[src/rtl/vpu_wb_pkg.sv]
`default_nettype none
// ----------------------------------------------------------------------------
// vpu_wb_pkg - FSM states and skid-entry constants for vpu_result_writer
// rev 1.0
// ----------------------------------------------------------------------------
package vpu_wb_pkg;

  typedef enum logic [1:0] {
    ST_IDLE  = 2'd0,
    ST_RUN   = 2'd1,
    ST_DRAIN = 2'd2,
    ST_DONE  = 2'd3
  } wb_state_e;

  localparam int SKID_DEPTH = 2;
  localparam int SKID_CNT_W = 2;

  localparam int DEF_W   = 8;
  localparam int DEF_P   = 64;
  localparam int ENTRY_W = DEF_P * DEF_W + DEF_P;

  // One skid entry is the result vector followed by its per-lane zero flags.
  function automatic int entry_width(input int p, input int w);
    return p * w + p;
  endfunction

endpackage
`default_nettype wire

[src/rtl/vpu_wb_skid.sv]
`default_nettype none
// ----------------------------------------------------------------------------
// vpu_wb_skid - 2-entry skid FIFO holding {data, zero} result entries
// rev 1.0
// ----------------------------------------------------------------------------
module vpu_wb_skid
  import vpu_wb_pkg::*;
#(
  parameter int EW = ENTRY_W
) (
  input  logic                  clk,
  input  logic                  rst,
  input  logic                  push,
  input  logic [EW-1:0]         push_data,
  input  logic                  pop,
  output logic [EW-1:0]         head,
  output logic                  empty,
  output logic                  full,
  output logic [SKID_CNT_W-1:0] count
);

  logic [EW-1:0]         mem_q [SKID_DEPTH];
  logic [EW-1:0]         mem_d [SKID_DEPTH];
  logic                  wr_ptr_q, wr_ptr_d;
  logic                  rd_ptr_q, rd_ptr_d;
  logic [SKID_CNT_W-1:0] count_q, count_d;
  logic                  do_push, do_pop;

  assign empty   = (count_q == '0);
  assign full    = (count_q == SKID_CNT_W'(SKID_DEPTH));
  assign do_push = push & ~full;
  assign do_pop  = pop & ~empty;
  assign head    = mem_q[rd_ptr_q];
  assign count   = count_q;

  // Single-bit pointers suffice because the depth is exactly two.
  always_comb begin
    mem_d    = mem_q;
    wr_ptr_d = wr_ptr_q;
    rd_ptr_d = rd_ptr_q;
    if (do_push) begin
      mem_d[wr_ptr_q] = push_data;
      wr_ptr_d        = ~wr_ptr_q;
    end
    if (do_pop) begin
      rd_ptr_d = ~rd_ptr_q;
    end
    count_d = count_q + SKID_CNT_W'(do_push) - SKID_CNT_W'(do_pop);
  end

  always_ff @(posedge clk or negedge rst) begin
    if (!rst) begin
      wr_ptr_q <= 1'b0;
      rd_ptr_q <= 1'b0;
      count_q  <= '0;
    end else begin
      wr_ptr_q <= wr_ptr_d;
      rd_ptr_q <= rd_ptr_d;
      count_q  <= count_d;
    end
  end

  // Storage needs no reset: an empty FIFO never exposes its contents.
  always_ff @(posedge clk) begin
    mem_q <= mem_d;
  end

endmodule
`default_nettype wire

[src/rtl/vpu_result_writer.sv]
`default_nettype none
// ----------------------------------------------------------------------------
// vpu_result_writer - skid-buffered write-back of VPU result vectors to memory
// Optional: VPU_WB_ZERO_SKIP_EN masks zero lanes and skips all-zero vectors. rev 1.0
// ----------------------------------------------------------------------------
module vpu_result_writer
  import vpu_wb_pkg::*;
#(
  parameter int W  = 8,
  parameter int P  = 64,
  parameter int AW = 10
) (
  input  logic            clk,
  input  logic            rst,
  input  logic            start,
  input  logic [AW-1:0]   base_addr,
  input  logic [AW-1:0]   len,
  input  logic            in_valid,
  output logic            in_ready,
  input  logic [P*W-1:0]  in_data,
  input  logic [P-1:0]    in_zero,
  input  logic            in_last,
  output logic            bm_we,
  input  logic            bm_ready,
  output logic [AW-1:0]   bm_addr,
  output logic [P*W-1:0]  bm_wdata,
  output logic [P-1:0]    bm_wmask,
  output logic            busy,
  output logic            done,
  output logic            err
);

  localparam int            EW      = entry_width(P, W);
  localparam logic [AW:0]   REM_ONE = (AW+1)'(1);

  wb_state_e             state_q, state_d;
  logic [AW-1:0]         addr_q, addr_d;
  logic [AW:0]           rem_q, rem_d;
  logic                  err_q, err_d;
  logic                  in_ready_q, in_ready_d;

  logic [EW-1:0]         skid_head;
  logic                  skid_empty, skid_full;
  logic [SKID_CNT_W-1:0] skid_count, count_next;
  logic                  accept, retire, head_skip;
  logic [P*W-1:0]        head_data;
  logic [P-1:0]          head_zero, head_mask;

  assign accept    = in_valid & in_ready_q & ~skid_full;
  assign head_data = skid_head[EW-1:P];
  assign head_zero = skid_head[P-1:0];

`ifdef VPU_WB_ZERO_SKIP_EN
  assign head_skip = &head_zero;
  assign head_mask = ~head_zero;
`else
  logic unused_zero;
  assign unused_zero = ^head_zero;
  assign head_skip   = 1'b0;
  assign head_mask   = '1;
`endif

  // An all-zero head retires without waiting for the memory port.
  assign retire     = ~skid_empty & (head_skip | bm_ready);
  assign count_next = skid_count + SKID_CNT_W'(accept) - SKID_CNT_W'(retire);

  vpu_wb_skid #(
    .EW(EW)
  ) u_skid (
    .clk       (clk),
    .rst       (rst),
    .push      (accept),
    .push_data ({in_data, in_zero}),
    .pop       (retire),
    .head      (skid_head),
    .empty     (skid_empty),
    .full      (skid_full),
    .count     (skid_count)
  );

  always_comb begin
    state_d = state_q;
    addr_d  = addr_q;
    rem_d   = rem_q;
    err_d   = err_q;
    if (retire) begin
      addr_d = addr_q + AW'(1);
    end
    unique case (state_q)
      ST_IDLE: begin
        if (start) begin
          state_d = ST_RUN;
          addr_d  = base_addr;
          rem_d   = (len == '0) ? {1'b1, {AW{1'b0}}} : {1'b0, len};
          err_d   = 1'b0;
        end
      end
      ST_RUN: begin
        if (accept) begin
          rem_d = rem_q - REM_ONE;
          // A last flag must coincide exactly with the final counted beat.
          if (in_last != (rem_q == REM_ONE)) begin
            err_d = 1'b1;
          end
          if (in_last || (rem_q == REM_ONE)) begin
            state_d = ST_DRAIN;
          end
        end
      end
      ST_DRAIN: begin
        if (count_next == '0) begin
          state_d = ST_DONE;
        end
      end
      ST_DONE: begin
        state_d = ST_IDLE;
      end
      default: begin
        state_d = ST_IDLE;
      end
    endcase
    in_ready_d = (state_d == ST_RUN) && (count_next < SKID_CNT_W'(SKID_DEPTH));
  end

  always_ff @(posedge clk or negedge rst) begin
    if (!rst) begin
      state_q    <= ST_IDLE;
      addr_q     <= '0;
      rem_q      <= '0;
      err_q      <= 1'b0;
      in_ready_q <= 1'b0;
    end else begin
      state_q    <= state_d;
      addr_q     <= addr_d;
      rem_q      <= rem_d;
      err_q      <= err_d;
      in_ready_q <= in_ready_d;
    end
  end

  assign in_ready = in_ready_q;
  assign bm_we    = ~skid_empty & ~head_skip;
  assign bm_addr  = addr_q;
  assign bm_wdata = skid_empty ? '0 : head_data;
  assign bm_wmask = skid_empty ? '0 : head_mask;
  assign busy     = (state_q == ST_RUN) || (state_q == ST_DRAIN);
  assign done     = (state_q == ST_DONE);
  assign err      = err_q;

endmodule
`default_nettype wire

[config.mk]
export PLATFORM = ihp-sg13g2
export DESIGN_NAME = vpu_result_writer
export DESIGN_NICKNAME = d
export VERILOG_FILES = /design/src/rtl/vpu_wb_pkg.sv /design/src/rtl/vpu_wb_skid.sv /design/src/rtl/vpu_result_writer.sv
export SDC_FILE = /design/constraint.sdc
export NUM_CORES = 1
export LEC_CHECK = 0
export BUFFER_PORTS_ARGS = -buffer_cell sg13g2_buf_1
export CORE_ASPECT_RATIO = 2
export CORE_UTILIZATION = 50
export CTS_BUF_LIST = sg13g2_buf_8
export DETAILED_ROUTE_END_ITERATION = 10
export GPL_ROUTABILITY_DRIVEN = 0
export PLACE_DENSITY = 0.85
export SYNTH_ARGS = -nofsm -noshare
export SYNTH_HDL_FRONTEND = slang
export SYNTH_HIERARCHICAL = 1
export SYNTH_SLANG_ARGS = --single-unit
[constraint.sdc]
create_clock -name clk -period 1.78 [get_ports clk]
set_input_delay 0 -clock clk [delete_from_list [all_inputs] [get_ports clk]]
set_output_delay 0 -clock clk [all_outputs]
set_load 0.01 [all_outputs]
==> summary.md, run 1 <==
| Metric | Value |
|---|---|
| Required @ worst endpoint | `2.14 ns` |
| Final period util | `1.003` |
| Row cnt | `roughly 160` |
| Worst slew margin | `0.8652` |
| Drt via density | `just over 6` |
| CTS tree | `built` |
| Max-slew violations | `0` |
| Smallest setup slack after layout | `-0.005180 ns` |
| Nets@finish | `just over 7000` |
| Design area | `around 0.12 mm^2` |
| Max-cap violations | `0` |
| IO Port Bufs | `around 1100` |
| Die Width | `around 340 um` |
| Final setup viols | `1` |
| Total Routing Usage GR | `0.1480` |
| Fmax | `560.2 MHz` |
| TritonRoute pass-1 iters | `5` |
| Pins over their fanout limit | `1` |
| Wirelength per Cell | `39.99 um` |
| Largest net degree at the start of global routing | `17` |
| Root Driver | `buf_8` |
| Hold Path Depth | `3` |
| Placed Area | `approximately 0.11 mm^2` |
| Clk buf depth | `4` |
| Fin crit period | `between 1.5 and 2 ns` |
| Share of cells above drive strength 1 | `0.07718` |
| Total power | `roughly 0.11 W` |
| Area grow syn2layout | `33.89%` |
| First-pass GRT wire length | `~360000 um` |
| Die Area | `~0.21 mm^2` |
| Setup Crit Path Kind | `flop to flop` |
| Final hold violation count | `0` |
| Initial antenna violation count | `10` |
| VDD IR max | `approximately 16 mV` |
| H-Tree Depth | `5` |
| Startpoint types | `flop` |
| Crit end category | `flop` |
| Violated checks | `fanout limit, setup timing` |
| Hold WS | `between 0.1 and 0.15 ns` |
| Starting DRT DRC Count | `around 3700` |
| Starting Density | `0.5034` |
| Clock sink count | `between 1000 and 1500` |
| DRC | `0` |
| Detail Route Antenna Nets | `0` |
| Vias in the first global route | `just over 40000` |
| Detailed-route via count | `~41000` |
| Status | `complete, but fails checks` |
| Arr. time, crit path | `about 2.1 ns` |
| Fillers | `roughly 7000` |
| Aggregate global routing overflow | `0` |
| Skew-Pair Late Insertion Delay | `between 0.4 and 0.5 ns` |
| Final HPWL DP | `approximately 170000 um` |
| Die Height | `roughly 640 um` |
| Tap Count | `0` |
| Most used cell, CP | `buf_1` |
| Pre-CTS setup slack | `-0.03567 ns` |
| Setup TNS | `-0.005180 ns` |
| Clock transition at path regs | `about 0.04 ns` |
| Worst Path Max Fanout | `7` |
| Syn Inst Count | `3584` |
| Hold Crit Class | `input port to flop` |
| R2R depth | `11` |
| Leak pwr | `4826 nW` |
| Post-Route WL | `roughly 270000 um` |
| Core area | `0.1792 mm^2` |
| Clk_skew | `about 0.022 ns` |
| PwrDens | `roughly 920 mW/mm^2` |
| Worst path slowest cell | `dlygate4sd3_1` |
| Crit-path cells | `buf_2 -> nor2_2 -> buf_8 -> buf_1 -> nor2b_2 -> buf_4 -> buf_1 -> nand3_1 -> xor2_1 -> o21ai_1 -> dlygate4sd3_1` |
| Max stage delay on crit path | `around 0.39 ns` |
| Ports | `approximately 1200` |
| Syn Area/Cell | `25.16 um^2` |
| RSZ-0062 raised after global routing | `true` |
| Worst Max-Slew Pin Slew | `approximately 0.34 ns` |
| CTS buffer count | `182` |
| Ys Warns | `4` |
| Post-Synthesis Cell Area | `approximately 0.090 mm^2` |
## final timing paths
| check | startpoint | end | slack [ns] |
|---|---|---|---|
| max | u_skid/count[0] | bm_addr[2] | -0.005 |
| min | in_data[381] | u_skid/mem_q[445] | 0.10 |
| max reg2reg | u_skid/count[0] | bm_addr[2] | -0.005 |
| min reg2reg | u_skid/mem_q[173] | u_skid/mem_q[173] | 0.32 |
| max in group asynchronous | rst | state_q[0] | 1.08 |
| min in group asynchronous | rst | rem_q[1] | 0.40 |
## stage by stage
| stage | utilization | std cells |
|---|---|---|
| 6_report | 0.6739 | 6649 |
| 5_1_grt | 0.6739 | 6649 |
| 4_1_cts | 0.6661 | 6604 |
| 3_5_place_dp | 0.5883 | 5844 |
| 3_3_place_gp | 0.5882 | 5841 |
| 2_1_floorplan | - | 4607 |
## cell type report
| cell class | count | area (um^2) | share of cell area |
|---|---|---|---|
| antenna | 2 | 10.89 | 0.00009016 |
| clock buffer | 187 | 4411 | 0.03653 |
| clock inverter | 3 | 34.47 | 0.0002855 |
| inverter | 10 | 58.06 | 0.0004808 |
| multi-input combinational | 2202 | 34100 | 0.2824 |
| sequential | 1053 | 51590 | 0.4272 |
| tie | 1024 | 7432 | 0.06155 |
| timing repair buffer | 2168 | 23120 | 0.1915 |
## metal layers
metal / track usage / routed length, um / up-vias
Metal2: 0.3633 / 128400 / 19821
Metal1: - / - / 18419
Metal3: 0.2198 / 109100 / 2756
Metal5: 0.0009679 / 970 / -
Metal4: 0.02215 / 27430 / 101
## flip-flops by register name (all words and copies together), names as in the netlist
name and cells:
u_skid/wr_ptr_q 1, u_skid/mem_q 1024, in_ready 1, rem_q 11
bm_addr 10, u_skid/count 2, u_skid/rd_ptr_q 1, state_q 2
err 1
## critical path: cells and delay by family (launching register included)
| kind | cells | cell delay [ns] |
|---|---|---|
| AOI/OAI and AO/OA | 1 | 0.10 |
| DFF | 1 | 0.18 |
| buffers and inverters | 6 | 0.96 |
| xor gates and xnor gates | 1 | 0.14 |
| and+or+nand+nor | 3 | 0.32 |
## report_power, final
part,internal (W),total [W],switching [W]
logic,0.0235,0.0433,0.0198
clock network,0.00778,0.0143,0.00649
registers,0.0484,0.0534,0.00495
## cell usage in the layout, fill, tap and decap left out, types with 3 or more instances in the layout
| cell type | n |
|---|---|
| nand3_1 | 6 |
| nor2b_2 | 6 |
| nand2_1 | 14 |
| xor2_1 | 7 |
| a22oi_1 | 8 |
| buf_4 | 70 |
| and4_1 | 3 |
| dfrbpq_1 | 1053 |
| tiehi | 1024 |
| nor4_2 | 3 |
| nor3_1 | 4 |
| nor2b_1 | 510 |
| buf_2 | 174 |
| nor4_1 | 3 |
| mux2_2 | 3 |
| nand2b_1 | 6 |
| inv_1 | 9 |
| buf_1 | 1254 |
| nor2_1 | 15 |
| xnor2_1 | 6 |
| o21ai_1 | 35 |
| mux2_1 | 1534 |
| dlygate4sd3_1 | 609 |
| a21oi_1 | 11 |
| nand4_1 | 4 |
| and2_1 | 10 |
| buf_8 | 246 |
## what timing repair did
action | in CTS | in global routing
hold endpoints to repair | 1061 | 62
setup buffers | 0 | 4
pin swaps | 0 | 2
setup endpoints to repair | 433 | 541
hold buffers | 570 | 39
resized for setup | 77 | 186
(Power assumes the default switching activity.)
==> run 2, diff against run 1 <==
CELL_PAD_IN_SITES_DETAIL_PLACEMENT = 1   (was unset)
CELL_PAD_IN_SITES_GLOBAL_PLACEMENT = 1   (was unset)
CORE_UTILIZATION = 48   (was 50)
PLACE_DENSITY = 0.93   (was 0.85)
SKIP_LAST_GASP = 1   (was unset)
==> run 2 against run 1 <==
The run still ends with fanout limit, setup timing unresolved. Combinational power increased by 8.3%. Sequential power up 3%. Clock power is 6% higher. Via count is 12% higher. Count of clock-buffer cells in the layout is 1 lower. Largest cell class unchanged. Highest routed layer unchanged.
==> summary.md, run 2 (synthesis results as in run 1) <==
| Metric | Value |
|---|---|
| Setup Crit Path Kind | `flop to flop` |
| Clk buf depth | `4 (unchanged)` |
| Fmax | `558.3 MHz (-0.33%)` |
| Row cnt | `161 (+1.9%)` |
| Startpoint types | `flop` |
| Core area | `0.1864 mm^2 (+4.0%)` |
| Die Height | `648.0 um (+1.9%)` |
| Metal2 Routed Length | `176300 um (+37%)` |
| Tap Count | `0 (unchanged)` |
| Post-Route WL | `356600 um (+34%)` |
| Hold Path Sink | `u_skid/mem_q[1022]` |
| CTS buffer count | `181 (-0.55%)` |
| IO Port Bufs | `1128 (unchanged)` |
| Design area | `0.1216 mm^2 (+0.71%)` |
| Placed Area | `0.1056 mm^2 (+0.21%)` |
| Worst Path Max Fanout | `8 (+1)` |
| Reg2reg start | `u_skid/count[0]` |
| Reg-to-Reg End | `u_skid/mem_q[917]` |
| WL Metal3 | `140000 um (+28%)` |
| Detailed-route via count | `46096 (+12%)` |
| Pins over their fanout limit | `1 (unchanged)` |
| Hold Crit Class | `input port to flop` |
| Wirelength per Cell | `53.32 um (+33%)` |
| Final period util | `1.006 (+0.003309)` |
| Metal4 WL post-DR | `38970 um (+42%)` |
| DRC | `0 (unchanged)` |
| First-pass GRT wire length | `437600 um (+23%)` |
| Reg-to-reg slack, setup | `-0.01 ns (about the same)` |
| Placed cell count | `5850 (+0.10%)` |
| Nets@finish | `7284 (+0.57%)` |
| Initial antenna violation count | `16 (+6)` |
| Reg with most FFs | `u_skid/mem_q` |
| Clk_skew | `0.02753 ns (+0.005333 ns)` |
| Largest net degree at the start of global routing | `17 (unchanged)` |
| Max-cap violations | `0 (unchanged)` |
| TritonRoute pass-1 iters | `5 (unchanged)` |
| Crit path buf inv count | `8 (+2)` |
| Area grow syn2layout | `34.84%` |
| Clock sink count | `1053 (unchanged)` |
| Crit-path cells | `nand2b_2 -> inv_2 -> nand3b_1 -> inv_1 -> inv_1 -> nor3_2 -> buf_8 -> buf_8 -> buf_4 -> buf_2 -> buf_1 -> mux2_1` |
| PwrDens | `961.3 mW/mm^2 (+4.7%)` |
| Worst slew margin | `0.8681 (+0.002952)` |
| Cell family with most CP delay | `buffers and inverters` |
| Pre-CTS setup slack | `-0.1638 ns (-0.1281 ns)` |
| R2R depth | `12 (+1)` |
| Aggregate global routing overflow | `0 (unchanged)` |
| Final hold violation count | `0 (unchanged)` |
| H-Tree Depth | `5 (unchanged)` |
| Worst Hold Launch | `in_data[382]` |
| Finished Layout Cells | `6689 (+0.60%)` |
| Required @ worst endpoint | `2.14 ns (about the same)` |
| Most frequent cells in the layout | `1536 x mux2_1, 1250 x buf_1, 1052 x dfrbpq_1, 1024 x tiehi, 642 x dlygate4sd3_1` |
| Most common cell after layout, fill and taps aside | `mux2_1` |
| Leak pwr | `4282 nW (-11%)` |
| Final setup viols | `1 (unchanged)` |
| Violated checks | `fanout limit, setup timing` |
| Max-slew violations | `0 (unchanged)` |
| Detail Route Antenna Nets | `0 (unchanged)` |
| Worst Max-Slew Pin Slew | `0.3306 ns (-0.007402 ns)` |
| Status | `complete, but fails checks` |
| Fin crit period | `1.791 ns (+0.005890 ns)` |
| RSZ-0062 raised after global routing | `true` |
| Clock transition at path regs | `0.04 ns (about the same)` |
| Root Driver | `buf_8` |
| Starting Density | `0.4839 (-0.01945)` |
| Share of cells above drive strength 1 | `0.08063 (+0.003451)` |
| Total Routing Usage GR | `0.1805 (+0.03253)` |
| Worst path slowest cell | `mux2_1` |
| Vias in the first global route | `44113 (+8.2%)` |
| Hold Path Depth | `3 (unchanged)` |
| Starting DRT DRC Count | `5254 (+42%)` |
| Ports | `1193 (unchanged)` |
| Skew-Pair Late Insertion Delay | `0.50 ns (+0.02 ns)` |
| Drt via density | `6.891 (+11%)` |
| Max stage delay on crit path | `0.24 ns (-0.15 ns)` |
| VDD IR max | `16.13 mV (-0.49%)` |
| Die Width | `341.5 um (+1.8%)` |
| Die Area | `0.2213 mm^2 (+3.8%)` |
| Fin util | `0.6525 (-0.02144)` |
| Total power | `0.1169 W (+5.4%)` |
| Arr. time, crit path | `2.15 ns (about the same)` |
| Smallest setup slack after layout | `-0.01107 ns (-0.005890 ns)` |
| CTS tree | `built` |
| Max reg flops | `1024 (unchanged)` |
| Crit end category | `flop` |
| Final HPWL DP | `192700 um (+11%)` |
run 2: changes by cell type in the layout (fill, tap and decap cells not counted), moves of 9 or more:
cell,before,now
nor2b_2,6,23
buf_8,246,259
dlygate4sd3_1,609,642
nor2b_1,510,493
buf_4,70,79
buf_2,174,165
run 2: layout make-up:
| class | count | area (um^2) |
|---|---|---|
| Antenna cell | 4 | 21.77 |
| Clock buffer | 186 | 4387 |
| Fill cell | 10667 | 64760 |
| Inverter | 10 | 58.06 |
| Multi-Input combinational cell | 2202 | 34160 |
| Sequential cell | 1053 | 51590 |
| Tie cell | 1024 | 7432 |
| Timing Repair Buffer | 2210 | 23970 |
run 2: metrics by stage:
| stage | hold slack [ns] | setup TNS (ns) |
|---|---|---|
| global placement | 0.1651 | 0 |
| detailed placement | 0.1674 | -7.265 |
| CTS | 0.0006886 | -0.3437 |
| global route | -0.02177 | -9.975 |
| finish | 0.1007 | -0.01107 |
| floorplan | 0.09557 | 0 |
run 2: timing repair:
item / 4_1_cts / 5_1_grt
setup buffers: 1 / 7
setup endpoints to repair: 573 / 573
gates resized for setup: 100 / 190
hold buffers: 559 / 83
pin swaps: 1 / 3
hold endpoints to repair: 1059 / 119
run 2: power breakdown:
group | switching [W] | total [W] | internal, W
Clock | 0.00742 | 0.0152 | 0.00774
Combinational | 0.0231 | 0.0469 | 0.0238
Sequential | 0.00640 | 0.0548 | 0.0484
run 2: worst reg2reg max path: cells and delay by family, from the launching register on:
kind	cells	stage delay, ns
flip-flops	1	0.19
buffers and inverters	8	0.89
multiplexers	1	0.24
AND/OR/NAND/NOR	3	0.35
run 2: how the worst max path moves through the flow:
stage | depth (start not counted) | slack [ns] | startpoint | end
floorplan | 14 | 0.26 | u_skid/count[0] | u_skid/mem_q[1029]
global placement | 11 | 0.20 | u_skid/count[0] | u_skid/mem_q[890]
detailed placement | 12 | -0.16 | u_skid/count[0] | u_skid/mem_q[884]
CTS | 9 | -0.06 | u_skid/count[0] | bm_wdata[449]
global route | 8 | -0.10 | u_skid/count[0] | bm_wdata[187]
finish | 12 | -0.01 | u_skid/count[0] | u_skid/mem_q[917]
run 2: layer usage:
layer,vias up,global-route usage,part of all wire
Metal2,23940,0.4586,0.49
Metal1,18467,-,-
Metal5,-,0.001222,0.0036
Metal4,110,0.02424,0.11
Metal3,3579,0.2580,0.39
